**src/rtl/text_cell_arbiter.sv**
```systemverilog
// rtl/text_cell_arbiter.sv - single-port text cell RAM arbiter for video, host FIFO and fill engine
//
// Purpose: shares one single-port cell RAM among video fetch (always wins),
// a FIFO-buffered host read/write port, and a whole-array fill engine.
// Ports:
//   i_clk, i_rst                 clock, synchronous active-high reset
//   i_vid_req/addr               video read request; o_vid_valid/data one cycle later
//   i_host_valid/o_host_ready    host request handshake (we/addr/wdata)
//   o_host_rvalid/rdata          host read return, one cycle after issue
//   i_fill_start/value           fill request; o_fill_busy, o_fill_done status
//   o_ram_en/we/addr/wdata       RAM port, combinational from the grant
//   i_ram_rdata                  RAM read data, one cycle after issue
module text_cell_arbiter #(
  parameter int CELL_COUNT = 5376,
  parameter int ADDR_W     = 13,
  parameter int DATA_W     = 16,
  parameter int FIFO_DEPTH = 4
) (
  input  logic              i_clk,
  input  logic              i_rst,
  input  logic              i_vid_req,
  input  logic [ADDR_W-1:0] i_vid_addr,
  output logic              o_vid_valid,
  output logic [DATA_W-1:0] o_vid_data,
  input  logic              i_host_valid,
  output logic              o_host_ready,
  input  logic              i_host_we,
  input  logic [ADDR_W-1:0] i_host_addr,
  input  logic [DATA_W-1:0] i_host_wdata,
  output logic              o_host_rvalid,
  output logic [DATA_W-1:0] o_host_rdata,
  input  logic              i_fill_start,
  input  logic [DATA_W-1:0] i_fill_value,
  output logic              o_fill_busy,
  output logic              o_fill_done,
  output logic              o_ram_en,
  output logic              o_ram_we,
  output logic [ADDR_W-1:0] o_ram_addr,
  output logic [DATA_W-1:0] o_ram_wdata,
  input  logic [DATA_W-1:0] i_ram_rdata
);
  localparam int PTR_W = $clog2(FIFO_DEPTH);
  localparam logic [ADDR_W-1:0] CELLS_A   = ADDR_W'(CELL_COUNT);
  localparam logic [ADDR_W-1:0] LAST_ADDR = ADDR_W'(CELL_COUNT - 1);
  localparam logic [PTR_W:0]    DEPTH_C   = (PTR_W + 1)'(FIFO_DEPTH);

  typedef enum logic [1:0] {S_IDLE, S_DRAIN, S_FILL, S_DONE} state_t;
  typedef enum logic [1:0] {TAG_NONE, TAG_VID, TAG_HOST} tag_t;

  state_t            state;
  logic [ADDR_W-1:0] fill_cnt;
  logic [DATA_W-1:0] fill_val;

  logic              fifo_we    [FIFO_DEPTH];
  logic [ADDR_W-1:0] fifo_addr  [FIFO_DEPTH];
  logic [DATA_W-1:0] fifo_wdata [FIFO_DEPTH];
  logic [PTR_W-1:0]  wr_ptr, rd_ptr;
  logic [PTR_W:0]    count;

  // Tag of the read issued last cycle; rd_oob marks a dropped out-of-range
  // read whose consumer must see 0 instead of the stale RAM output.
  tag_t              rd_tag;
  logic              rd_oob;

  logic fifo_empty, fifo_full, push, pop, vid_go, fill_go;
  logic vid_in_range, head_in_range;

  assign fifo_empty    = (count == '0);
  assign fifo_full     = (count == DEPTH_C);
  assign vid_in_range  = (i_vid_addr < CELLS_A);
  assign head_in_range = (fifo_addr[rd_ptr] < CELLS_A);

  // Grants are suppressed during reset so every output reads 0 then.
  assign o_host_ready = !i_rst && !fifo_full && (state == S_IDLE);
  assign push         = i_host_valid && o_host_ready;
  assign vid_go       = !i_rst && i_vid_req;
  assign fill_go      = !i_rst && !i_vid_req && (state == S_FILL);
  assign pop          = !i_rst && !i_vid_req && (state != S_FILL) && !fifo_empty;

  always_comb begin
    o_ram_en    = 1'b0;
    o_ram_we    = 1'b0;
    o_ram_addr  = '0;
    o_ram_wdata = '0;
    if (vid_go) begin
      if (vid_in_range) begin
        o_ram_en   = 1'b1;
        o_ram_addr = i_vid_addr;
      end
    end else if (fill_go) begin
      o_ram_en    = 1'b1;
      o_ram_we    = 1'b1;
      o_ram_addr  = fill_cnt;
      o_ram_wdata = fill_val;
    end else if (pop && head_in_range) begin
      o_ram_en    = 1'b1;
      o_ram_we    = fifo_we[rd_ptr];
      o_ram_addr  = fifo_addr[rd_ptr];
      o_ram_wdata = fifo_we[rd_ptr] ? fifo_wdata[rd_ptr] : '0;
    end
  end

  always_ff @(posedge i_clk) begin
    if (push) begin
      fifo_we[wr_ptr]    <= i_host_we;
      fifo_addr[wr_ptr]  <= i_host_addr;
      fifo_wdata[wr_ptr] <= i_host_wdata;
    end
  end

  always_ff @(posedge i_clk) begin
    if (i_rst) begin
      wr_ptr <= '0;
      rd_ptr <= '0;
      count  <= '0;
    end else begin
      if (push) wr_ptr <= wr_ptr + 1'b1;
      if (pop)  rd_ptr <= rd_ptr + 1'b1;
      case ({push, pop})
        2'b10:   count <= count + 1'b1;
        2'b01:   count <= count - 1'b1;
        default: ;
      endcase
    end
  end

  always_ff @(posedge i_clk) begin
    if (i_rst) begin
      rd_tag <= TAG_NONE;
      rd_oob <= 1'b0;
    end else if (vid_go) begin
      rd_tag <= TAG_VID;
      rd_oob <= !vid_in_range;
    end else if (pop && !fifo_we[rd_ptr]) begin
      rd_tag <= TAG_HOST;
      rd_oob <= !head_in_range;
    end else begin
      rd_tag <= TAG_NONE;
      rd_oob <= 1'b0;
    end
  end

  assign o_vid_valid   = (rd_tag == TAG_VID);
  assign o_vid_data    = (o_vid_valid && !rd_oob) ? i_ram_rdata : '0;
  assign o_host_rvalid = (rd_tag == TAG_HOST);
  assign o_host_rdata  = (o_host_rvalid && !rd_oob) ? i_ram_rdata : '0;

  always_ff @(posedge i_clk) begin
    if (i_rst) begin
      state       <= S_IDLE;
      fill_cnt    <= '0;
      fill_val    <= '0;
      o_fill_busy <= 1'b0;
      o_fill_done <= 1'b0;
    end else begin
      o_fill_done <= 1'b0;
      case (state)
        S_IDLE: begin
          if (i_fill_start) begin
            fill_val    <= i_fill_value;
            o_fill_busy <= 1'b1;
            // A same-cycle push still has to drain ahead of the fill.
            state       <= (fifo_empty && !push) ? S_FILL : S_DRAIN;
          end
        end
        S_DRAIN: begin
          if (fifo_empty) state <= S_FILL;
        end
        S_FILL: begin
          if (fill_go) begin
            if (fill_cnt == LAST_ADDR) begin
              fill_cnt    <= '0;
              state       <= S_DONE;
              o_fill_busy <= 1'b0;
              o_fill_done <= 1'b1;
            end else begin
              fill_cnt <= fill_cnt + 1'b1;
            end
          end
        end
        S_DONE: state <= S_IDLE;
        default: state <= S_IDLE;
      endcase
    end
  end
endmodule

```
**config.mk**
```make
export PLATFORM = ihp-sg13g2
export DESIGN_NAME = text_cell_arbiter
export DESIGN_NICKNAME = d
export VERILOG_FILES = /design/src/rtl/text_cell_arbiter.sv
export SDC_FILE = /design/constraint.sdc
export NUM_CORES = 1
export LEC_CHECK = 0
export BUFFER_PORTS_ARGS = -buffer_cell sg13g2_buf_1
export CORE_ASPECT_RATIO = 0.9
export CORE_MARGIN = 18
export CORE_UTILIZATION = 30
export DETAILED_ROUTE_END_ITERATION = 10
export PLACE_DENSITY = 0.48
export SYNTH_ARGS = -nofsm -noshare
export SYNTH_HDL_FRONTEND = slang
export SYNTH_SLANG_ARGS = --single-unit
```
**constraint.sdc**
```tcl
create_clock -name i_clk -period 1.4 [get_ports i_clk]
set_input_delay 0.14 -clock i_clk [delete_from_list [all_inputs] [get_ports i_clk]]
set_output_delay 0.14 -clock i_clk [all_outputs]
set_load 0.02 [all_outputs]
```
Word-level counts from Yosys, hierarchy flattened
Memories as Yosys holds them, arrays and structs flattened. A register that Yosys moved wholly into a read port is not among the register bits.
Cells that the tools add are included.
{"block": "op_classes", "n_mux": 42, "n_reduce_logical": 32, "n_addsub": 5, "eq_ne": 14, "magnitude_cmp": 2, "bitwise": 2}
{"operator": "$mux W16", "count": 6}
{"operator": "$mux W13", "count": 5}
{"operator": "$lt A13 B13 Y1 const B", "count": 2}
{"operator": "$mux W2", "count": 12}
{"operator": "$mux W1", "count": 16}
{"operator": "$add A13 B1 Y13 const B", "count": 1}
{"operator": "$eq A13 B13 Y1 const B", "count": 1}
{"operator": "$logic_and A1 B1 Y1", "count": 13}
{"operator": "$logic_not A1 Y1", "count": 9}
{"operator": "$eq A2 B2 Y1 const B", "count": 4}
{"operator": "$ne A2 B2 Y1 const B", "count": 4}
{"operator": "$pmux W2 S4", "count": 1}
{"operator": "$reduce_and A4 Y1", "count": 2}
{"operator": "$eq A2 B1 Y1 const B", "count": 3}
{"operator": "$pmux W3 S2", "count": 1}
{"operator": "$add A2 B1 Y2 const B", "count": 2}
{"operator": "$reduce_and A2 Y1", "count": 2}
{"operator": "$reduce_bool A2 Y1", "count": 2}
{"operator": "$add A3 B1 Y3 const B", "count": 1}
{"operator": "$eq A3 B3 Y1 const B", "count": 1}
{"operator": "$logic_not A3 Y1", "count": 1}
{"operator": "$reduce_or A3 Y1", "count": 1}
{"operator": "$sub A3 B1 Y3 const B", "count": 1}
{"operator": "$logic_not A2 Y1", "count": 1}
{"operator": "other kinds (4)", "count": 5}
{"block": "word_totals", "memories": 3, "ff_bits": 43, "output_inout_bits": 68, "input_bits": 80, "elab_cells": 111, "ram_bits": 120}
{"name": "fifo_wdata", "words": 4, "word_bits": 16, "read_ports": 1, "rd_ports_with_merged_regs": 1, "write_ports": 1, "line": "56", "text": "logic [DATA_W-1:0] fifo_wdata [FIFO_DEPTH];"}
{"name": "fifo_addr", "words": 4, "word_bits": 13, "read_ports": 1, "rd_ports_with_merged_regs": 1, "write_ports": 1, "line": "55", "text": "logic [ADDR_W-1:0] fifo_addr [FIFO_DEPTH];"}
{"name": "fifo_we", "words": 4, "word_bits": 1, "read_ports": 1, "rd_ports_with_merged_regs": 1, "write_ports": 1, "line": "54", "text": "logic fifo_we [FIFO_DEPTH];"}

Logic depth before layout (Yosys ltp)
Gate-level depths: netlist of run 1.
{"block": "logic_depth", "ltp_word": 10, "depth_mapped": 10, "ltp_nobuf": 5}

Worst setup path before layout of run 1
Ideal clock, no wire load.
{"block": "synth_path", "kind": "register -> output", "start": "reg (tool-made name)", "end": "out o_ram_wdata[10]", "slack_ps": -91, "arrival_ps": 1351, "path_stages_with_launch": 10, "path_buffers": 4, "t_required_ps": 1260, "cell_sequence": "dfrbpq_1 -> buf_8 -> buf_16 -> mux4_1 -> or2_1 -> a221oi_1 -> buf_2 -> nand2_2 -> buf_8 -> o21ai_1"}
{"element": "end: declaration", "line": "39", "text": "output logic [DATA_W-1:0] o_ram_wdata,"}

==> qor.yml, run 1 <==
run_status:
  status: "complete, but fails checks"
  violations: "max-fanout violations, negative setup slack"
hold_path:
  min_path_type: "input port to flop"
  min_path_cells: 2
  holdCritStartpoint: "i_host_addr[6]"
  hold_end: "fifo_addr[2][6]"
clock_network:
  clk_latency_ns: 0.37
  clock_path_buffers: 3
  cts_tree: "done"
  ctsHtreeMaxLevel: 5
  clk_pin_slew_ns: 0.03
  cts_inserted_buffers: 49
  cts-root-buf: "buf_8"
  numClockSinks: 165
synthesis:
  synth.cell_area_um2: 14500
  yosysTopAreaCellShare: 0.556
  avgSynthCellArea_um2: 22.0
  ys_seq_elements: 165
  syn-instance-count: 660
  yosys_warnings: 1
  yosys.area.top_type: "dfrbpq_1"
  yosysSeqAreaShare: 0.556
  synth.distinct_cells: 35
  ys_top_cells_by_area: "dfrbpq_1 (56%), mux2_1 (15%), mux4_1 (7.9%)"
  synthFlopType: "dfrbpq_1"
timing:
  setup_ws_ns: -0.445
  worst_slew_pin_slew_ns: 0.312
  hold_viol_final: 0
  clock_skew_ns: 0.00568
  finalSetupViolations: 31
  max_freq_mhz: 542
  holdWs_ns: 0.0201
  slew_headroom: 0.876
  finalMaxSlewViolations: 0
  drv_fanout: 1
  period_minus_slack_ns: 1.85
  fin_crit_sh: 1.32
  rsz0062_at_grt: "true"
power_and_ir_drop:
  intPower_mw: 13.4
  peakVddDrop_uv: 7930
  clkPwrFrac: 0.298
  power.share.sequential: 0.513
  p_total_mw: 16.7
  switchingPower_mw: 3.33
  pwr-share-comb: 0.189
  sw_frac_of_total: 0.199
  p_per_area_nw_per_um2: 839
  p_leak_nw: 1910
floorplan:
  io_pins: 148
  tap-cell-count: 0
  start_util: 0.302
  core_um2: 48200
  die_w_um: 268
  die_area_um2: 65700
  rows: 55
  die_h_um: 245
global_routing:
  grt_pass1_wl_mm: 45.6
  grt_max_degree: 17
  first_global_vias: 6616
  grt_overflow_total: 0
  antenna_found_initial: 0
  grtUsageTotal: 0.0602
setup_path:
  worstPathArrival_ns: 1.71
  cp_data_required_time_ns: 1.26
  critPathMaxFanout: 7
  startpoint_type: "flop"
  worstSetupPathType: "flop to output port"
  end_kind: "output port"
  r2r-end: "fifo_wdata[2][1]"
  regToRegStartpoint: "state[1]"
  rrSetupSlack_ns: 0.14
  ff2ff_path_depth: 7
cells_and_area:
  drive_gt1_frac: 0.139
  syn2layout_area_growth_pct: 36.7
  fill_cells: 2884
  instances_no_fill: 1121
  nNetsFinal: 1198
  diodes: 0
drt:
  vias: 5818
  viasPerCell: 5.19
  drt_first_pass_iters: 4
  drt_iter0_drc: 143
  ant_nets: 0
  drt-wirelength-per-cell_um: 26.5
  drc: 0
  routed_wl_mm: 29.7
place:
  io_buffers: 147
  dp_cells: 1018
  dp_hpwl_mm: 23.3
  place_ws_ns: -0.184
  gp_congestion: 0.551
flow_run:
  cap_violations: 0
==> flip-flops by register name (all words and copies together), names as in the netlist, named ones only <==
register     cells
count            3
fifo_addr       52
rd_ptr           2
fifo_wdata      64
state            2
fifo_we          4
wr_ptr           2
o_fill_done      1
rd_oob           1
fill_val        16
fill_cnt        13
o_fill_busy      1
rd_tag           2
==> cells in the mapped netlist, types with 2 or more instances <==
library cell,count
nand3b_1,2
and3_1,2
nand2_1,81
xnor2_1,10
mux2_1,122
nor2_1,27
xor2_1,7
a22oi_1,13
mux4_1,30
buf_4,10
a221oi_1,2
buf_1,26
nor3_1,6
nor2b_1,10
inv_1,23
nand4_1,6
or2_1,3
o21ai_1,22
nand3_1,4
or3_1,2
nand2b_1,4
buf_8,2
and2_1,36
a21oi_1,25
dfrbpq_1,165
buf_2,10
and4_1,2
==> layout make-up <==
type	count	area, um2	share of cell area
timing repair buffer	292	3060	0.154
inverter	23	125	0.00630
sequential	165	8090	0.407
tie	165	1200	0.0602
multi-input combinational	422	5890	0.296
clock inverter	5	27.2	0.00137
clock buffer	49	1500	0.0756
==> logic make-up after synthesis <==
group,Yosys count,share of synthesized area
buf+inv,72,0.0442
compound gates,64,0.0429
simple gates,189,0.109
other cells,1,0.000499
xor+xnor,17,0.0170
flops,165,0.556
mux,152,0.231
==> per-layer routing <==
metal / wire, um / up-vias / global-route usage / share of wire
Metal5: 0 / - / 0 / 0
Metal1: - / 3208 / - / -
Metal3: 15200 / 26 / 0.111 / 0.51
Metal4: 97 / 0 / 0 / 0.0033
Metal2: 14500 / 2584 / 0.131 / 0.49
==> worst max-delay path, cell delays in order (launching register included) <==
cell and delay, ns:
dfrbpq_2 0.19, buf_8 0.08, mux4_1 0.23, or2_1 0.12, a221oi_1 0.13, buf_2 0.11, nand2_2 0.05, buf_8 0.10
buf_8 0.08, o21ai_1 0.10, buf_2 0.13
==> worst max-delay path by stage <==
stage                                 end  cells after the start
final                     o_ram_wdata[12]                     10
after global routing       o_ram_wdata[0]                     10
after CTS                 o_ram_wdata[14]                     10
after detailed placement    o_ram_addr[7]                      8
after global placement      o_ram_addr[9]                      8
after floorplan           o_ram_wdata[10]                      9
==> layout by cell type (no fill, tap or decap), types with 6 or more instances in the layout <==
cell             n
dfrbpq_1       163
a21oi_1         25
nand4_1          6
tiehi          165
nand2_1         63
inv_1           28
xnor2_1         10
mux4_1          30
nor2_1          27
buf_2           43
buf_1          170
and2_1          36
nand2_2         19
o21ai_1         22
buf_8           53
nor3_1           6
buf_16          17
xor2_1           7
nor2b_1          8
buf_4           17
mux2_1         122
a22oi_1         13
dlygate4sd3_1   41
==> stage by stage <==
| step | util | TNS (ns) | area, um2 |
|---|---|---|---|
| finish | 0.413 | -12.69 | 19900 |
| global route | 0.413 | -16.46 | 19900 |
| CTS | 0.411 | -13.38 | 19800 |
| detailed placement | 0.359 | -4.60 | 17300 |
| global placement | 0.359 | -2.72 | 17300 |
| floorplan | - | -0.690 | 15700 |
==> power by group through the flow <==
stage / sequential (mW) / clock [mW] / combinational (mW)
floorplan: 8.46 / 0 / 2.10
global placement: 8.66 / 0 / 2.93
detailed placement: 8.63 / 0 / 2.96
CTS: 8.58 / 5.06 / 3.19
global route: 8.66 / 5.28 / 3.49
finish: 8.56 / 4.98 / 3.15
==> timing repair <==
action	4_1_cts	5_1_grt
gates resized for setup	65	12
hold buffers	41	0
pin swaps	7	5
hold endpoints to repair	102	0
setup buffers	6	3
endpoints found under the setup margin	54	61
No activity file was read; power rests on OpenSTA's default activity.
==> run 2, diff against run 1 <==
--- a/config.mk
+++ b/config.mk
@@ -6,7 +6,7 @@
 export NUM_CORES = 1
 export LEC_CHECK = 0
 export BUFFER_PORTS_ARGS = -buffer_cell sg13g2_buf_1
-export CORE_ASPECT_RATIO = 0.9
+export CORE_ASPECT_RATIO = 0.75
 export CORE_MARGIN = 18
 export CORE_UTILIZATION = 30
 export DETAILED_ROUTE_END_ITERATION = 10
==> run 2 against run 1 <==
Compared with the run above: the flow still finishes with violations (max-fanout violations, negative setup slack); clock power about the same; sequential share of layout area increased by 0.14 points; core utilization barely moved; routed wire length rose by 1.1%; combinational power about the same; total power shrank 0.15%; register-to-register slack got worse by 0.02 ns; cell count is 0.54% higher; via count barely moved; critical path depth unchanged; fmax shrank 0.48%; critical endpoint is now o_ram_wdata[14].
==> qor.yml, run 2 (synthesis gave the netlist of run 1 again) <==
place:
  dp_hpwl_mm: 23.5
  post_dp_cell_area_um2: 17300
  io_buffers: 147
  gp_congestion: 0.525
power_and_ir_drop:
  clkPwrFrac: 0.297
  pwr-share-comb: 0.189
  sw_frac_of_total: 0.198
  power.share.sequential: 0.514
  p_leak_nw: 1890
  peakVddDrop_uv: 11500
  p_total_mw: 16.7
  p_per_area_nw_per_um2: 841
  switchingPower_mw: 3.29
  intPower_mw: 13.4
global_routing:
  antenna_found_initial: 0
  grtUsageTotal: 0.0610
  grt_max_degree: 17
  grt_overflow_total: 0
  first_global_vias: 6679
  grt_pass1_wl_mm: 46.1
cells_and_area:
  fin_util: 0.413
  drive_gt1_frac: 0.132
  nNetsFinal: 1204
  top_register: "fifo_wdata"
  largest_register_ffs: 64
  multi_input_area_um2: 5840
  syn2layout_area_growth_pct: 36.2
  fill_cells: 2903
  diodes: 0
  final_common_cell: "buf_1"
  design_area_um2: 19800
  regArea_um2: 8090
  reg_top3: "fifo_wdata: 64 flops, fifo_addr: 52 flops, fill_val: 16 flops"
  mostFrequentLayoutCells: "buf_1 (170), tiehi (165), dfrbpq_1 (163), mux2_1 (122), nand2_1 (78)"
clock_network:
  cts_inserted_buffers: 49
  clk_latency_ns: 0.37
  ctsHtreeMaxLevel: 5
  cts_tree: "done"
  clock_path_buffers: 3
  clk_pin_slew_ns: 0.03
  numClockSinks: 165
  cts-root-buf: "buf_8"
flow_run:
  cap_violations: 0
timing:
  period_minus_slack_ns: 1.85
  finalMaxSlewViolations: 0
  drv_fanout: 1
  max_freq_mhz: 539
  rsz0062_at_grt: "true"
  fin_crit_sh: 1.32
  hold_viol_final: 0
  clock_skew_ns: 0.00550
  slew_headroom: 0.830
  setup_ws_ns: -0.454
  worst_slew_pin_slew_ns: 0.426
  finalSetupViolations: 31
hold_path:
  min_path_type: "input port to flop"
drt:
  viasPerCell: 5.16
  drt-wirelength-per-cell_um: 26.7
  routed_wl_mm: 30.1
  ant_nets: 0
  vias: 5819
  drt_first_pass_iters: 4
  drc: 0
  drt_iter0_drc: 185
setup_path:
  cp_common_cell: "buf_8"
  path_cells: "buf_8 -> mux4_1 -> or2_1 -> a221oi_1 -> buf_2 -> nand2_2 -> buf_8 -> buf_8 -> o21ai_1 -> buf_2"
  critPathMaxFanout: 7
  end_kind: "output port"
  startpoint_type: "flop"
  slowest_delay_ns: 0.23
  worst_path_max_delay_cell: "mux4_1"
  cp_data_required_time_ns: 1.26
  cp_top_family: "buffers and inverters"
  worstSetupPathType: "flop to output port"
  path_buf_inv: 5
  worstPathArrival_ns: 1.71
floorplan:
  tap-cell-count: 0
  die_w_um: 290
  io_pins: 148
  start_util: 0.303
  core_um2: 48000
  die_area_um2: 65800
  die_h_um: 227
  rows: 50
run_status:
  status: "complete, but fails checks"
  violations: "max-fanout violations, negative setup slack"
## run 2: cell types whose count changed in the layout (fill, tap and decap cells not counted), sizes merged
cell,previous run,this run
buf,300,306
## run 2: what timing repair did
item	in CTS	in global routing
hold buffers	39	2
endpoints found under the setup margin	50	84
pin swaps	4	4
endpoints found under the hold margin	96	2
setup buffers	6	8
gates resized for setup	44	27
## run 2: final cells by class
class	count	area share
Clock buffer	49	0.0759
Clock inverter	5	0.00137
Inverter	23	0.00632
Multi-Input combinational cell	422	0.295
Sequential cell	165	0.408
Tie cell	165	0.0604
Timing Repair Buffer	298	0.153
## run 2: path summary, 6_finish.rpt
kind,endpoint,slack [ns],startpoint,cells after the start
setup / recovery,o_ram_wdata[14],-0.45,flop,10
hold / removal,state[0],0.02,i_rst,3
setup reg to reg,fifo_addr[1][6],0.12,count[0],8
hold reg to reg,fill_val[11],0.30,fill_val[11],2
## run 2: stage by stage
stage / TNS [ns] / setup WS [ns] / hold WS, ns / instances
floorplan: -0.690 / -0.0766 / 0.246 / 824
global placement: -3.77 / -0.167 / 0.286 / 1019
detailed placement: -5.32 / -0.234 / 0.291 / 1019
CTS: -14.01 / -0.510 / 0.00138 / 1118
global route: -17.63 / -0.618 / 0.00152 / 1127
finish: -12.55 / -0.454 / 0.0212 / 1127
## run 2: worst reg2reg max path, stage by stage (launching register included)
cell and delay, ns:
dfrbpq_1 0.17, buf_1 0.10, nor2_1 0.12, a21oi_2 0.10, and2_2 0.13, nand3b_1 0.06
buf_4 0.14, buf_4 0.16, mux2_1 0.17
## run 2: power by group through the flow
stage / Sequential (mW) / Combinational, mW / Clock [mW]
6_report: 8.56 / 3.15 / 4.95
5_1_grt: 8.67 / 3.51 / 5.25
4_1_cts: 8.58 / 3.14 / 5.04
3_5_place_dp: 8.63 / 2.99 / 0
3_3_place_gp: 8.66 / 2.98 / 0
2_1_floorplan: 8.46 / 2.10 / 0
## run 2: per-layer routing
layer	share of wire	up-vias	routed length, um	global-route usage
Metal4	0.0051	0	153	0
Metal3	0.52	14	15600	0.115
Metal5	0	-	0	0
Metal1	-	3230	-	-
Metal2	0.48	2575	14400	0.130
==> run 3, diff against run 2 <==
--- a/config.mk
+++ b/config.mk
@@ -10,7 +10,7 @@
 export CORE_MARGIN = 18
 export CORE_UTILIZATION = 30
 export DETAILED_ROUTE_END_ITERATION = 10
-export PLACE_DENSITY = 0.48
+export PLACE_DENSITY = 0.46
 export SYNTH_ARGS = -nofsm -noshare
 export SYNTH_HDL_FRONTEND = slang
 export SYNTH_SLANG_ARGS = --single-unit
==> constraint.sdc (replaced) <==
create_clock -name i_clk -period 1.8 [get_ports i_clk]
set_input_delay 0.18 -clock i_clk [delete_from_list [all_inputs] [get_ports i_clk]]
set_output_delay 0.18 -clock i_clk [all_outputs]
set_load 0.02 [all_outputs]
==> run 3 against run 2 <==
Compared with the run above: the run still ends with max-fanout violations, negative setup slack unresolved; hold slack better by 0.019 ns; die area stayed put; cell count is 5.4% lower; core utilization is 1.6 points lower; clock power is 21% lower; total power is 23% lower; routed wire length is 3.5% higher; first-iteration DRC count is 3.2% higher; highest routed layer is now Metal5.
==> qor.yml, run 3 (synthesis gave the netlist of run 1 again) <==
hold_path:
  hold_end: "fifo_addr[3][7]"
  min_path_cells: 2
  min_path_type: "input port to flop"
  holdCritStartpoint: "i_host_addr[7]"
clock_network:
  cts_tree: "done"
  ctsHtreeMaxLevel: 5
  cts-root-buf: "buf_8"
  clk_latency_ns: 0.38
  clock_path_buffers: 3
  numClockSinks: 165
  clk_pin_slew_ns: 0.03
  cts_inserted_buffers: 49
power_and_ir_drop:
  p_per_area_nw_per_um2: 676
  p_leak_nw: 1920
  peakVddDrop_uv: 13500
  p_total_mw: 12.9
drt:
  wl_metal3_mm: 16.8
  drc: 0
  ant_nets: 0
  drt_first_pass_iters: 4
  drt_iter0_drc: 191
  drt-wirelength-per-cell_um: 29.2
  metal2Wirelength_mm: 14.1
  metal4_length_um: 181
  routed_wl_mm: 31.1
  vias: 5757
  viasPerCell: 5.40
setup_path:
  r2r-end: "fifo_wdata[2][6]"
  end_kind: "output port"
  ff2ff_path_depth: 6
  regToRegStartpoint: "state[1]"
  slowest_delay_ns: 0.27
  worstPathArrival_ns: 1.74
  path_cells: "mux4_1 -> or2_1 -> a221oi_1 -> nand2_2 -> buf_8 -> buf_16 -> o21ai_1 -> buf_2"
  worst_path_max_delay_cell: "mux4_1"
  cp_top_family: "compound AO/OA/AOI/OAI gates"
  critPathMaxFanout: 7
  worstSetupPathType: "flop to output port"
  rrSetupSlack_ns: 0.23
  path_buf_inv: 3
  startpoint_type: "flop"
  cp_data_required_time_ns: 1.62
cells_and_area:
  regArea_um2: 8090
  top_register: "fifo_wdata"
  largest_register_ffs: 64
  nNetsFinal: 1143
  fill_cells: 2961
  multi_input_area_um2: 5880
  fin_util: 0.397
  diodes: 0
  final_common_cell: "tiehi"
  syn2layout_area_growth_pct: 31.0
  drive_gt1_frac: 0.123
  reg_top3: "fifo_wdata: 64 flops, fifo_addr: 52 flops, fill_val: 16 flops"
  mostFrequentLayoutCells: "tiehi (165), dfrbpq_1 (163), buf_1 (160), mux2_1 (122), nand2_1 (64)"
  design_area_um2: 19100
floorplan:
  core_um2: 48000
  die_h_um: 227
  die_w_um: 290
  rows: 50
  tap-cell-count: 0
  io_pins: 148
  start_util: 0.303
  die_area_um2: 65800
timing:
  fin_crit_sh: 1.06
  clock_skew_ns: 0.0192
  finalSetupViolations: 30
  rsz0062_at_grt: "true"
  holdWs_ns: 0.0399
  hold_viol_final: 0
  setup_ws_ns: -0.115
  max_freq_mhz: 522
  drv_fanout: 1
  slew_headroom: 0.825
  worst_slew_pin_slew_ns: 0.438
  period_minus_slack_ns: 1.92
  finalMaxSlewViolations: 0
place:
  dp_hpwl_mm: 24.3
  io_buffers: 147
  gp_congestion: 0.551
  place_ws_ns: -0.125
  post_dp_cell_area_um2: 16800
run_status:
  violations: "max-fanout violations, negative setup slack"
  status: "complete, but fails checks"
global_routing:
  first_global_vias: 6400
  grt_overflow_total: 0
  antenna_found_initial: 0
  grt_max_degree: 17
  grtUsageTotal: 0.0628
  grt_pass1_wl_mm: 46.4
flow_run:
  cap_violations: 0
run 3: cell count changes in the layout (fill, tap and decap cells not counted), sizes merged:
cell         before  now
buf             306  268
dlygate4sd3      41   18
run 3: area by class of cell:
| class | count | area share |
|---|---|---|
| clock inverters | 5 | 0.00143 |
| inverters | 23 | 0.00657 |
| multi-input cells | 422 | 0.308 |
| tie cells | 165 | 0.0628 |
| repair buffers | 237 | 0.118 |
| flip-flops and latches | 165 | 0.424 |
| clock buffers | 49 | 0.0789 |
run 3: power breakdown:
part           switching, mW  internal [mW]
Sequential             0.374           6.33
Combinational          0.982           1.29
Clock                   1.26           2.64
run 3: what timing repair did:
action | in CTS | in global routing
endpoints found under the setup margin | 31 | 44
resized for setup | 71 | 4
setup buffers | 7 | 3
endpoints found under the hold margin | 16 | 2
gates cloned | 0 | 0
pin swaps | 20 | 7
hold buffers | 16 | 2
run 3: stage by stage:
stage               instances  setup TNS [ns]
floorplan                 824               0
global placement          985          -0.541
detailed placement        985          -0.859
CTS                      1062           -4.33
global route             1066           -5.95
finish                   1066           -2.64
run 3: worst reg2reg max path: stages (launching register included):
cell and delay [ns]:
dfrbpq_1 0.23, or3_1 0.18, a21oi_2 0.16, and2_1 0.18, nand3_1 0.24, buf_1 0.27, mux2_1 0.18
run 3: worst max-delay path by stage:
stage | start | slack [ns] | cells past startpoint | end
after floorplan | flop | 0.27 | 9 | o_ram_wdata[10]
after global placement | flop | -0.10 | 7 | o_ram_wdata[5]
after detailed placement | flop | -0.12 | 7 | o_ram_wdata[5]
after CTS | flop | -0.18 | 8 | o_ram_wdata[14]
after global routing | flop | -0.23 | 8 | o_ram_wdata[7]
final | flop | -0.12 | 8 | o_ram_wdata[0]
run 3: layer usage:
metal / GRT usage / share of wire
Metal4: 0 / 0.0058
Metal2: 0.129 / 0.45
Metal3: 0.123 / 0.54
Metal5: 0 / 0.00055
